[config.mk]
export PLATFORM = ihp-sg13g2
export DESIGN_NAME = fifo_stream_reader
export DESIGN_NICKNAME = d
export VERILOG_FILES = /design/src/rtl/fifo_stream_reader.sv
export SDC_FILE = /design/constraint.sdc
export NUM_CORES = 1
export LEC_CHECK = 0
export BUFFER_PORTS_ARGS = -buffer_cell sg13g2_buf_2
export CORE_ASPECT_RATIO = 1.75
export CORE_MARGIN = 24
export CORE_UTILIZATION = 49
export DETAILED_ROUTE_END_ITERATION = 12
export PLACE_DENSITY = 0.7
export RECOVER_POWER = 25
export SETUP_SLACK_MARGIN = 0.05
export SYNTH_ARGS = -nofsm -noshare
export SYNTH_HDL_FRONTEND = slang
export SYNTH_SLANG_ARGS = --single-unit
[constraint.sdc]
create_clock -name clk -period 1.6 [get_ports clk]
set_input_delay 0.24 -clock clk [delete_from_list [all_inputs] [get_ports clk]]
set_output_delay 0.24 -clock clk [all_outputs]
set_load 0.005 [all_outputs]
[src/rtl/fifo_stream_reader.sv]
// Frame reader: pops frame_len words from a registered-output FIFO and presents
// them as a valid/ready stream through a 3-entry skid queue.
module fifo_stream_reader #(
  parameter int DATA_WIDTH = 32,
  parameter int LEN_WIDTH  = 8
) (
  input  logic                  clk,
  input  logic                  reset,
  input  logic                  cs,
  input  logic                  start,
  input  logic [LEN_WIDTH-1:0]  frame_len,
  input  logic                  fifo_empty,
  output logic                  fifo_rd_en,
  input  logic [DATA_WIDTH-1:0] fifo_data,
  output logic                  m_valid,
  input  logic                  m_ready,
  output logic [DATA_WIDTH-1:0] m_data,
  output logic                  m_last,
  output logic                  busy,
  output logic                  done
);

  localparam logic [1:0] ST_IDLE  = 2'd0;
  localparam logic [1:0] ST_RUN   = 2'd1;
  localparam logic [1:0] ST_DRAIN = 2'd2;

  localparam logic [LEN_WIDTH-1:0] LEN_ZERO = {LEN_WIDTH{1'b0}};
  localparam logic [LEN_WIDTH-1:0] LEN_ONE  = {{(LEN_WIDTH-1){1'b0}}, 1'b1};
  localparam logic [DATA_WIDTH-1:0] DATA_ZERO = {DATA_WIDTH{1'b0}};

  logic [1:0]            state_q, state_d;
  logic [LEN_WIDTH-1:0]  len_q, len_d;
  logic [LEN_WIDTH-1:0]  req_cnt_q, req_cnt_d;
  logic [LEN_WIDTH-1:0]  out_cnt_q, out_cnt_d;
  logic                  inflight_q, inflight_d;
  logic [1:0]            buf_cnt_q, buf_cnt_d;
  logic [DATA_WIDTH-1:0] buf_q [3];
  logic [DATA_WIDTH-1:0] buf_d [3];
  logic                  done_q, done_d;

  logic                  rd_en_s;
  logic                  hs_s;
  logic                  last_s;
  logic [1:0]            cnt_after_pop_s;

  // Read gating uses only registered occupancy, so m_ready never reaches fifo_rd_en.
  assign rd_en_s = (state_q == ST_RUN) && cs && !fifo_empty &&
                   (({1'b0, buf_cnt_q} + {2'b00, inflight_q}) < 3'd3);
  assign m_valid    = (buf_cnt_q != 2'd0);
  assign m_data     = buf_q[0];
  assign last_s     = m_valid && (out_cnt_q == (len_q - LEN_ONE));
  assign m_last     = last_s;
  assign hs_s       = m_valid && m_ready;
  assign busy       = (state_q != ST_IDLE);
  assign done       = done_q;
  assign fifo_rd_en = rd_en_s;

  // Frame control: state, length latch, request/output counters, done pulse.
  always_comb begin
    state_d   = state_q;
    len_d     = len_q;
    req_cnt_d = req_cnt_q;
    out_cnt_d = out_cnt_q;
    done_d    = 1'b0;
    case (state_q)
      ST_IDLE: begin
        if (start && cs) begin
          if (frame_len != LEN_ZERO) begin
            len_d     = frame_len;
            req_cnt_d = LEN_ZERO;
            out_cnt_d = LEN_ZERO;
            state_d   = ST_RUN;
          end else begin
            done_d = 1'b1;
          end
        end else begin
          state_d = ST_IDLE;
        end
      end
      ST_RUN: begin
        if (rd_en_s) begin
          req_cnt_d = req_cnt_q + LEN_ONE;
          if ((req_cnt_q + LEN_ONE) == len_q) begin
            state_d = ST_DRAIN;
          end else begin
            state_d = ST_RUN;
          end
        end else begin
          state_d = ST_RUN;
        end
      end
      ST_DRAIN: begin
        state_d = ST_DRAIN;
      end
      default: begin
        state_d = ST_IDLE;
      end
    endcase
    // The final accepted word closes the frame regardless of the state above.
    if (hs_s) begin
      out_cnt_d = out_cnt_q + LEN_ONE;
      if (last_s) begin
        state_d = ST_IDLE;
        done_d  = 1'b1;
      end else begin
        done_d = done_d;
      end
    end else begin
      out_cnt_d = out_cnt_d;
    end
  end

  // Output queue: pop shifts toward the head, then the returning FIFO word is appended.
  always_comb begin
    inflight_d = rd_en_s;
    buf_d      = buf_q;
    if (hs_s) begin
      buf_d[0]        = buf_q[1];
      buf_d[1]        = buf_q[2];
      buf_d[2]        = buf_q[2];
      cnt_after_pop_s = buf_cnt_q - 2'd1;
    end else begin
      cnt_after_pop_s = buf_cnt_q;
    end
    buf_cnt_d = cnt_after_pop_s;
    if (inflight_q) begin
      buf_cnt_d = cnt_after_pop_s + 2'd1;
      case (cnt_after_pop_s)
        2'd0:    buf_d[0] = fifo_data;
        2'd1:    buf_d[1] = fifo_data;
        2'd2:    buf_d[2] = fifo_data;
        default: buf_d[2] = buf_d[2];
      endcase
    end else begin
      buf_cnt_d = cnt_after_pop_s;
    end
  end

  // State registers; reset wins over every other update in the same cycle.
  always_ff @(posedge clk) begin
    if (reset) begin
      state_q    <= ST_IDLE;
      len_q      <= LEN_ZERO;
      req_cnt_q  <= LEN_ZERO;
      out_cnt_q  <= LEN_ZERO;
      inflight_q <= 1'b0;
      buf_cnt_q  <= 2'd0;
      done_q     <= 1'b0;
      for (int i = 0; i < 3; i++) begin
        buf_q[i] <= DATA_ZERO;
      end
    end else begin
      state_q    <= state_d;
      len_q      <= len_d;
      req_cnt_q  <= req_cnt_d;
      out_cnt_q  <= out_cnt_d;
      inflight_q <= inflight_d;
      buf_cnt_q  <= buf_cnt_d;
      done_q     <= done_d;
      buf_q      <= buf_d;
    end
  end

endmodule

Word-level counts from Yosys, hierarchy flattened
Cells that the tools add are included.
{"block": "totals", "reg_bits": 126, "inputBits": 46, "output_inout_bits": 37, "elab_cells": 70}
{"block": "op_classes", "add_sub_neg": 6, "n_lt_le_gt_ge": 1, "n_eq_ne": 9, "muxes": 25, "reduce_logical": 19}
{"operator": "$mux 96", "count": 2}
{"operator": "$mux 32", "count": 3}
{"operator": "$mux 8", "count": 5}
{"operator": "$add 8x1->8 const B", "count": 2}
{"operator": "$eq 8x8->1", "count": 2}
{"operator": "$mux 2", "count": 8}
{"operator": "$pmux 8 s2", "count": 1}
{"operator": "$reduce_bool 2->1", "count": 6}
{"operator": "$reduce_bool 8->1", "count": 1}
{"operator": "$sub 8x1->8 const B", "count": 1}
{"operator": "$logic_and 1x1->1", "count": 6}
{"operator": "$ne 2x2->1 const B", "count": 3}
{"operator": "$pmux 2 s3", "count": 1}
{"operator": "$reduce_and 3->1", "count": 2}
{"operator": "$mux 1", "count": 5}
{"operator": "$eq 2x1->1 const B", "count": 2}
{"operator": "$eq 2x2->1 const B", "count": 2}
{"operator": "$logic_not 2->1", "count": 2}
{"operator": "$reduce_and 4->1", "count": 1}
{"operator": "$add 2x1->3", "count": 1}
{"operator": "$lt 3x2->1 const B", "count": 1}
{"operator": "$add 2x1->2 const B", "count": 1}
{"operator": "$sub 2x1->2 const B", "count": 1}
{"operator": "$logic_not 1->1", "count": 1}

Logic depth before layout (Yosys ltp)
Gate-level depths: netlist of the first run.
{"block": "logic_depth", "word_depth": 8, "mapped_depth": 10}

Worst setup path after synthesis of the first run
OpenSTA, ideal clock, no wires.
{"block": "synth_path", "kind": "flip-flop to flip-flop", "start": "register req_cnt_q[2]", "end": "register state_q[1]", "setup_ps": 121, "arrival_ps": 1082, "slack_ps": 397, "path_stages_with_launch": 9, "synth_period_minus_slack_ps": 1203, "path_cell_list": "dfrbpq_1 > buf_16 > and4_1 > buf_8 > xor2_1 > a21o_1 > a21oi_1 > or4_1 > a21oi_2"}
{"block": "synth_via", "elab_chain_len": 7}
{"item": "start: declaration", "line_no": "33", "source": "logic [LEN_WIDTH-1:0] req_cnt_q, req_cnt_d;"}
{"item": "start signal: assignment", "line_no": "155", "source": "req_cnt_q <= req_cnt_d;"}
{"item": "$add 8x1->8 (*)", "line_no": "83", "source": "if ((req_cnt_q + LEN_ONE) == len_q) begin"}
{"item": "$eq 8x8->1 (*)", "line_no": "83"}
{"item": "$mux 2 (*)", "line_no": "83"}
{"item": "$mux 2 (*)", "line_no": "81", "source": "if (rd_en_s) begin"}
{"item": "$pmux 2 s3 (*)", "line_no": "65", "source": "case (state_q)"}
{"item": "$mux 2", "line_no": "102", "source": "if (last_s) begin"}
{"item": "$mux 2 (*)", "line_no": "100", "source": "if (hs_s) begin"}
{"item": "end signal: assignment", "line_no": "153", "source": "state_q <= state_d;"}
{"item": "end: declaration", "line_no": "31", "source": "logic [1:0] state_q, state_d;"}
Mark *: on every way between the ends. The rest lies on a longest branch, timed or not.
A chain may end at the register's enable or synchronous reset.

Worst setup path in the final report of the first run
{"block": "layout_path", "start": "register len_q[0]", "end": "output port m_last"}
{"block": "layout_via", "elab_chain_len": 3}
{"item": "start: declaration", "line_no": "32", "source": "logic [LEN_WIDTH-1:0] len_q, len_d;"}
{"item": "start signal: assignment", "line_no": "154", "source": "len_q <= len_d;"}
{"item": "$sub 8x1->8", "line_no": "51", "source": "assign last_s = m_valid && (out_cnt_q == (len_q - LEN_ONE));"}
{"item": "$eq 8x8->1", "line_no": "51"}
{"item": "$logic_and 1x1->1", "line_no": "51"}
{"item": "end: declaration", "line_no": "18", "source": "output logic m_last,"}
No other way between the ends.

==> reports/results.txt, run 1 <==
routed len/inst: 21.2 µm
nets@finish: 1166
share of layout cells above drive strength 1: 12.1%
Worst Path Arrival: 1.33 ns
Max Fclk: 638 MHz
initial antenna violation count: 0
vias in the first global route: 6224
peak supply drop: 13.0 mV
failing checks: max-fanout violations
H-tree levels: 5
Hold Crit Class: in -> reg
largest fanout on the critical path: 6
CTS Sinks: 126
Reg2Reg Setup Slack: 0.26 ns
synthesized area: 12600 µm²
core outline area: 25100 µm²
top_reg_cell synth: dfrbpq_1
root buffer selected by CTS: buf_8
Ys Warns: 1
multi-input logic area: 5390 µm²
Cell Count, Final, Fillers Out: 1120
Core Rows: 55
Worst Setup Start Kind: flip-flop
slowest stage cell, crit path: or4_1
final setup fails: 0
Tcrit/Tclk final: 98.0%
Pwr Density: 561 nW/µm²
die area: 44000 µm²
Vias: 6038
worst slew pin tran: 0.301 ns
post-layout util: 62.0%
CTS clk-pin slew, worst paths: 0.03 ns
Yosys reg bits: 126
Longest Clk Path Bufs: 3
top post-synthesis cells by area: dfrbpq_1 (49%), nand2_1 (13%), o21ai_1 (5.7%)
length of the first detailed-routing pass in iterations: 4
Setup WS pre-CTS: 0.236 ns
insertion delay to the later sink of the worst-skew pair: 0.36 ns
distinct cell type count after synthesis: 38
CP Data Required Time: 1.36 ns
post-synth top area share: 49.0%
DRT iter0 DRCs: 256
Pleak: 676 nW
Total Routing Usage GR: 7.51%
max-fanout violation count: 1
Synth top cells by count: nand2_1 (219), dfrbpq_1 (126), nor2_1 (91)
gpl congestion: 0.521
status: complete, but fails checks
Port Buffers: 82
Pwr Total: 8.74 mW
Avg Cell Area, Syn: 14.7 µm²
first-pass GRT wire length: 38700 µm
Crit Path Class: reg -> out
drt via density: 5.39
initial core utilization: 50.1%
RSZ-0062 raised after global routing: yes
Remaining DRCs: 0
Reg area: 6180 µm²
Taps Inserted: 0
CTS tree: done
Critical Path Max Stage Delay: 0.25 ns
layout filler cell count: 1396
crit path capture type: primary output
largest area contributor in the netlist: dfrbpq_1
Slew Viols, Final: 0
Clock Skew: 0.00404 ns
chip width: 169 µm
gr ovfl total: 0
Max Cap Viol: 0
cts hold-fix bufs: 0
Post-Place Cells: 1060
most used cell, CP: nor3_2
IO Count: 83
CP Cell Sequence: or4_1, nor4_2, nor3_2, nor3_2, and2_1, buf_2
worst setup margin: 0.0323 ns
remaining antenna violation count: 0
area grow syn2layout: 23.8%
Post-DP HPWL: 18100 µm
Post-Syn Instances: 858
post-route minimum period: 1.57 ns
largest net degree at the start of global routing: 17
Antenna diodes: 0
count leader, synth: nand2_1
TritonCTS Buffers: 49
WL final: 23700 µm
Die Height: 260 µm
worst rel slew slack: 88.0%
Seq/Total Area, Yosys: 49.0%
Final Hold Viols: 0
==> critical path, delay by kind of cell (launching register included) <==
kind / cells / cell delay, ns
flops: 1 / 0.20
buf+inv: 1 / 0.07
simple gates: 5 / 0.68
==> layout make-up <==
class / instances / area share, %
sequential: 126 / 39.7
clock buffer: 49 / 9.65
multi-input combinational: 620 / 34.6
inverter: 8 / 0.361
timing repair buffer: 189 / 9.79
tie: 126 / 5.87
clock inverter: 2 / 0.0699
==> cell families (layout without fill, tap and decap cells) <==
logic type,Yosys count,after routing,synth area share (%)
buffers and inverters,111,248,8.44
multiplexers,2,2,0.288
XOR/XNOR,14,14,1.61
AND/OR/NAND/NOR,446,446,28.6
other,1,126,0.0576
AO/OA/AOI/OAI,158,158,12.0
flip-flops,126,126,49.0
==> through the flow <==
stage / instance area [µm²] / hold WS [ns] / TNS (ns)
3_3_place_gp: 14000 / 0.285 / 0
6_report: 15600 / 0.0559 / 0
2_1_floorplan: 13500 / 0.273 / 0
4_1_cts: 15600 / 0.0404 / 0
5_1_grt: 15600 / 0.0326 / -0.0365
3_5_place_dp: 14000 / 0.288 / 0
==> repair_timing <==
action	in CTS	in global routing
resized for setup	8	7
setup buffers	3	6
hold endpoints to repair	0	0
pin swaps	9	8
endpoints found under the setup margin	2	2
==> per-layer routing <==
metal,global-route usage (%),wire length [µm],up-vias
Metal2,19.6,13300,2631
Metal3,11.3,9910,95
Metal5,0,0,-
Metal4,0,535,0
Metal1,-,-,3312
==> cell usage in the layout (no fill, tap or decap), drive strengths merged <==
cell type  netlist  final
a21o             9      9
a21oi           63     63
a221oi           3      3
a22oi            4      4
and2             5      5
and4             4      4
buf            103    238
dfrbpq         126    126
inv              8     10
mux2             2      2
nand2          220    220
nand2b           5      5
nand3           75     75
nand3b           5      5
nand4            4      4
nor2            93     93
nor2b           11     11
nor3             8      8
nor4             8      8
o21ai           79     79
or2              5      5
or3              1      1
or4              2      2
tiehi            1    126
xnor2            6      6
xor2             8      8
==> flip-flops by register name, summed over array words and instances, names as in the netlist <==
| register | count |
|---|---|
| len_q | 8 |
| buf_q | 64 |
| state_q | 2 |
| m_data | 32 |
| buf_cnt_q | 2 |
| out_cnt_q | 8 |
| inflight_q | 1 |
| done | 1 |
| req_cnt_q | 8 |
==> power by group <==
part | switching (mW) | internal (mW) | total [mW]
clock | 1.18 | 2.96 | 4.14
sequential | 0.0164 | 4.31 | 4.32
combinational | 0.180 | 0.105 | 0.284
==> worst paths after layout <==
check | start | endpoint | cells after the start
max | len_q[0] | m_last | 6
min | frame_len[3] | len_q[3] | 3
max reg2reg | buf_cnt_q[0] | buf_q[38] | 9
min reg2reg | buf_q[23] | buf_q[23] | 2
Power figures use the tool's default switching activity.
==> run 2, diff against run 1 <==
--- a/config.mk
+++ b/config.mk
@@ -5,12 +5,14 @@
 export SDC_FILE = /design/constraint.sdc
 export NUM_CORES = 1
 export LEC_CHECK = 0
+export ABC_AREA = 1
 export BUFFER_PORTS_ARGS = -buffer_cell sg13g2_buf_2
 export CORE_ASPECT_RATIO = 1.75
 export CORE_MARGIN = 24
 export CORE_UTILIZATION = 49
+export CTS_CLUSTER_SIZE = 7
 export DETAILED_ROUTE_END_ITERATION = 12
-export PLACE_DENSITY = 0.7
+export PLACE_DENSITY = 0.73
 export RECOVER_POWER = 25
 export SETUP_SLACK_MARGIN = 0.05
 export SYNTH_ARGS = -nofsm -noshare
==> constraint.sdc (replaced) <==
create_clock -name clk -period 1.3 [get_ports clk]
set_input_delay 0.195 -clock clk [delete_from_list [all_inputs] [get_ports clk]]
set_output_delay 0.195 -clock clk [all_outputs]
set_load 0.005 [all_outputs]
==> reports/results.txt, run 2 <==
status: complete, but fails checks
failing checks: max-fanout violations, negative setup slack
routed len/inst: 21.3 µm
remaining antenna violation count: 0
share of layout cells above drive strength 1: 16.2%
initial antenna violation count: 0
Remaining DRCs: 0
Seq/Total Area, Yosys: 50.8%
Pleak: 605 nW
distinct cell type count after synthesis: 27
sequential power share: 49.1%
worst rel slew slack: 89.6%
Longest Clk Path Bufs: 3
hold depth: 3
IO Count: 83
Avg Cell Area, Syn: 14.8 µm²
max reg flops: 64
CTS clk-pin slew, worst paths: 0.02 ns
peak supply drop: 23.2 mV
nets@finish: 1170
max-fanout violation count: 1
Yosys reg bits: 126
Max Fclk: 633 MHz
chip width: 167 µm
Vias: 5866
post-place instance area: 14200 µm²
Setup WS pre-CTS: 0.0123 ns
TritonCTS Buffers: 49
crit path capture type: primary output
R2R Path End: done
length of the first detailed-routing pass in iterations: 4
R2R Path Start: len_q[1]
worst slew pin tran: 0.260 ns
first-pass GRT wire length: 37800 µm
Internal: 9.13 mW
Logic pwr share: 4.1%
worst setup margin: -0.279 ns
final setup fails: 1
die area: 42800 µm²
commonest non-fill, non-tap cell in the layout: a21oi_1
Min-Delay Endpoint: m_data[26]
Psw: 1.71 mW
gr ovfl total: 0
Post-DP HPWL: 18100 µm
sw frac: 15.8%
fin area: 16100 µm²
CTS tree: done
Worst R2R Path Depth: 11
Tcrit/Tclk final: 121%
DRT iter0 DRCs: 289
Ys Warns: 1
Hold Crit Class: in -> reg
synthesized area: 12200 µm²
Max Cap Viol: 0
Clock power frac: 46.8%
Antenna diodes: 0
count leader, synth: a21oi_1
Clock Skew: 0.0262 ns
vias in the first global route: 5992
largest area contributor in the netlist: dfrbpq_1
post-layout util: 66.1%
hold wc startpoint: fifo_data[26]
CTS Sinks: 126
CP Data Required Time: 1.11 ns
Largest Register: buf_q
most frequent cells in the layout: a21oi_1 (182), tiehi (126), dfrbpq_1 (122), inv_1 (99), buf_1 (99)
largest net degree at the start of global routing: 17
gpl congestion: 0.520
Die Height: 256 µm
initial core utilization: 50.0%
post-synth top area share: 50.8%
core outline area: 24300 µm²
Port Buffers: 82
Reg2Reg Setup Slack: 0 ns
Worst Setup Start Kind: flip-flop
Crit Path Class: reg -> out
insertion delay to the later sink of the worst-skew pair: 0.37 ns
Worst Path Arrival: 1.38 ns
largest fanout on the critical path: 4
Total Routing Usage GR: 7.55%
RSZ-0062 raised after global routing: yes
root buffer selected by CTS: buf_8
Core Rows: 54
H-tree levels: 5
post-route minimum period: 1.58 ns
Final Hold Viols: 0
Synth top cells by count: a21oi_1 (183), dfrbpq_1 (126), inv_1 (101)
top_reg_cell synth: dfrbpq_1
drt via density: 5.22
Post-Syn Instances: 820
setup TNS: -0.279 ns
top post-synthesis cells by area: dfrbpq_1 (51%), a21oi_1 (14%), a21o_1 (6.8%)
WL final: 23900 µm
area grow syn2layout: 32.2%
Taps Inserted: 0
Slew Viols, Final: 0
Pwr Density: 675 nW/µm²
run 2: changes by cell type after synthesis, sizes merged, moves of 6 or more:
cell / change
a21oi: +121
o21ai: -31
xnor2: +6
a21o: +56
inv: +93
nand2: -167
buf: -17
nor2: -25
xor2: -7
nor2b: +25
nand3: -62
run 2: worst max path at each step:
| stage | start | depth (start not counted) | to | slack (ns) |
|---|---|---|---|---|
| 2_1_floorplan | req_cnt_q[1] | 9 | state_q[0] | 0.11 |
| 3_3_place_gp | len_q[1] | 11 | state_q[1] | 0.04 |
| 3_5_place_dp | len_q[0] | 12 | state_q[1] | 0.01 |
| 4_1_cts | len_q[0] | 11 | m_last | -0.31 |
| 5_1_grt | len_q[0] | 10 | m_last | -0.42 |
| 6_report | len_q[1] | 10 | m_last | -0.28 |
run 2: area by class of cell:
cell class,instances,area (µm²)
clock buffers,49,1500
clock inverters,2,10.9
fillers,1274,8230
inverters,101,557
multi-input cells,506,4800
flip-flops and latches,126,6180
tie cells,126,914
repair buffers,214,2100
run 2: cell families (layout without fill, tap and decap cells):
group / count (synthesis) / after routing / synth area share (%)
other: 1 / 126 / 0.0597
AOI/OAI and AO/OA: 303 / 303 / 24.7
DFF: 126 / 126 / 50.8
buffers and inverters: 187 / 366 / 10.1
xor gates and xnor gates: 13 / 13 / 1.55
and+or+nand+nor: 190 / 190 / 12.8
run 2: metal layers:
| layer | share of wire, % | wire [µm] | track usage, % | vias to the layer above |
|---|---|---|---|---|
| Metal2 | 58 | 13800 | 20.2 | 2531 |
| Metal4 | 2.6 | 613 | 0.189 | 0 |
| Metal3 | 40 | 9540 | 11.0 | 81 |
| Metal1 | - | - | - | 3254 |
| Metal5 | 0 | 0 | 0 | - |
run 2: power groups by stage:
| stage | Combinational (mW) | Sequential (mW) | Clock [mW] |
|---|---|---|---|
| after floorplan | 0.240 | 5.36 | 0 |
| after global placement | 0.393 | 5.36 | 0 |
| after detailed placement | 0.397 | 5.36 | 0 |
| after CTS | 0.413 | 5.32 | 5.12 |
| after global routing | 0.496 | 5.33 | 5.34 |
| final | 0.443 | 5.33 | 5.08 |
run 2: critical path, cell delays in order (launching register included):
cell and delay (ns):
dfrbpq_2 0.19, nor2_2 0.05, nand3_1 0.08, buf_4 0.10, nor3_2 0.13, nand2_2 0.08, buf_1 0.09, a21oi_2 0.09
nor2_2 0.05, and2_1 0.08, buf_2 0.08
run 2: per-stage QoR:
stage,std cells,hold slack [ns],power (mW)
after floorplan,945,0.269,5.60
after global placement,1052,0.279,5.76
after detailed placement,1052,0.283,5.76
after CTS,1109,0.00269,10.9
after global routing,1124,0.00669,11.2
final,1124,0.0279,10.8
run 2: repair_timing:
item                                    in CTS  in global routing
endpoints found under the setup margin       6                104
resized for setup                            8                 51
hold buffers                                 1                 11
setup buffers                                5                  4
endpoints found under the hold margin        1                 26
pin swaps                                    4                 12
==> run 3, diff against run 2 <==
--- a/config.mk
+++ b/config.mk
@@ -14,6 +14,7 @@
 export DETAILED_ROUTE_END_ITERATION = 12
 export PLACE_DENSITY = 0.73
 export RECOVER_POWER = 25
+export REMOVE_ABC_BUFFERS = 1
 export SETUP_SLACK_MARGIN = 0.05
 export SYNTH_ARGS = -nofsm -noshare
 export SYNTH_HDL_FRONTEND = slang
==> reports/results.txt, run 3 (same netlist as run 2, synthesis figures left out) <==
status: complete, but fails checks
CTS clk-pin slew, worst paths: 0.02 ns
drt via density: 5.39
Metal3 routed WL: 9540 µm
length of the first detailed-routing pass in iterations: 5
Longest Clk Path Bufs: 3
DRT iter0 DRCs: 331
failing checks: max-fanout violations, negative setup slack
Reg area: 6180 µm²
share of layout cells above drive strength 1: 16.9%
Pleak: 605 nW
final setup fails: 2
Port Buffers: 82
Largest Register: buf_q
Crit Path Class: reg -> out
routed len/inst: 22.1 µm
Post-DP HPWL: 19300 µm
CTS Sinks: 126
crit path capture type: primary output
Antenna diodes: 0
commonest non-fill, non-tap cell in the layout: a21oi_1
vias in the first global route: 5853
layout filler cell count: 1266
area grow syn2layout: 32.5%
WL final: 24900 µm
IO Count: 83
Remaining DRCs: 0
core outline area: 24300 µm²
Vias: 6074
Worst Setup Start Kind: flip-flop
max reg flops: 64
remaining antenna violation count: 0
Final Hold Viols: 0
worst slew pin tran: 0.213 ns
hold wc startpoint: fifo_data[15]
peak supply drop: 13.6 mV
chip width: 167 µm
die area: 42800 µm²
CTS tree: done
Worst Path Arrival: 1.39 ns
Worst R2R Path Depth: 13
post-route minimum period: 1.58 ns
Slew Viols, Final: 0
gpl congestion: 0.520
Core Rows: 54
root buffer selected by CTS: buf_8
multi-input logic area: 4840 µm²
largest net degree at the start of global routing: 17
Taps Inserted: 0
initial antenna violation count: 0
R2R Path Start: req_cnt_q[0]
Metal4 WL post-DR: 1050 µm
R2R Path End: state_q[0]
insertion delay to the later sink of the worst-skew pair: 0.36 ns
first-pass GRT wire length: 38700 µm
H-tree levels: 5
WL Metal2: 14300 µm
post-layout util: 66.3%
Die Height: 256 µm
Pwr Total: 10.9 mW
largest fanout on the critical path: 3
Reg2Reg Setup Slack: 0 ns
Max Fclk: 632 MHz
highest metal used: Metal4
Pwr Density: 675 nW/µm²
max-fanout violation count: 1
Min-Delay Endpoint: buf_q[47]
worst setup margin: -0.283 ns
Tcrit/Tclk final: 122%
Max Cap Viol: 0
Clock Skew: 0.00766 ns
nets@finish: 1173
CP Data Required Time: 1.11 ns
most frequent cells in the layout: a21oi_1 (179), tiehi (126), dfrbpq_1 (120), buf_1 (113), inv_1 (100)
RSZ-0062 raised after global routing: yes
hold depth: 3
Total Routing Usage GR: 7.90%
worst rel slew slack: 91.5%
Hold Crit Class: in -> reg
TritonCTS Buffers: 49
gr ovfl total: 0
initial core utilization: 50.0%
-- run 3: changes by cell type in the layout (fill, tap and decap cells not counted), sizes merged --
cell	before	now
dlygate4sd3	12	3
buf	251	263
-- run 3: repair_timing --
action,CTS,global route
resized for setup,18,46
gates cloned,0,0
pin swaps,7,10
hold buffers,1,2
endpoints found under the hold margin,2,2
setup buffers,9,4
endpoints found under the setup margin,8,112
-- run 3: metrics by stage --
step | setup slack [ns] | std cells | setup TNS [ns] | hold slack (ns) | area (µm²)
detailed placement | 0.00404 | 1061 | 0 | 0.284 | 14300
global placement | 0.0105 | 1061 | 0 | 0.279 | 14300
finish | -0.283 | 1127 | -0.285 | 0.0232 | 16100
CTS | -0.316 | 1122 | -0.316 | 0.00109 | 16000
floorplan | -2.20 | 859 | -137.20 | 0.248 | 12400
global route | -0.456 | 1127 | -3.24 | 0.00580 | 16100
-- run 3: final cells by class --
class                      count  share of cell area, %
multi-input combinational    506                   30.0
inverter                     101                   3.47
clock buffer                  49                   9.34
sequential                   126                   38.4
clock inverter                 2                 0.0676
timing repair buffer         217                   13.0
tie                          126                   5.68
-- run 3: worst max-delay path, stage by stage, from the launching register on --
cell and delay, ns:
dfrbpq_1 0.19, nor2_2 0.07, buf_2 0.09, xnor2_1 0.11, xnor2_1 0.11, nand2_1 0.07, nor2_1 0.07, nand2_1 0.07
nor2_2 0.06, and2_1 0.09, buf_2 0.08
-- run 3: per-layer routing --
metal	up-vias	GRT usage [%]
Metal5	-	0
Metal4	0	0.0630
Metal3	165	10.7
Metal2	2638	22.2
Metal1	3271	-
-- run 3: worst max-delay path by stage --
stage	startpoint	endpoint	slack, ns	depth (start not counted)
3_3_place_gp	frame_len[0]	len_q[0]	0.01	10
5_1_grt	len_q[0]	m_last	-0.46	10
3_5_place_dp	frame_len[0]	len_q[0]	0.004	10
4_1_cts	len_q[1]	m_last	-0.32	10
6_report	len_q[0]	m_last	-0.28	10
2_1_floorplan	buf_cnt_q[0]	out_cnt_q[7]	-2.20	7
-- run 3: report_power, final --
part	internal [mW]	switching, mW
clock	3.64	1.46
combinational	0.173	0.262
sequential	5.31	0.0169
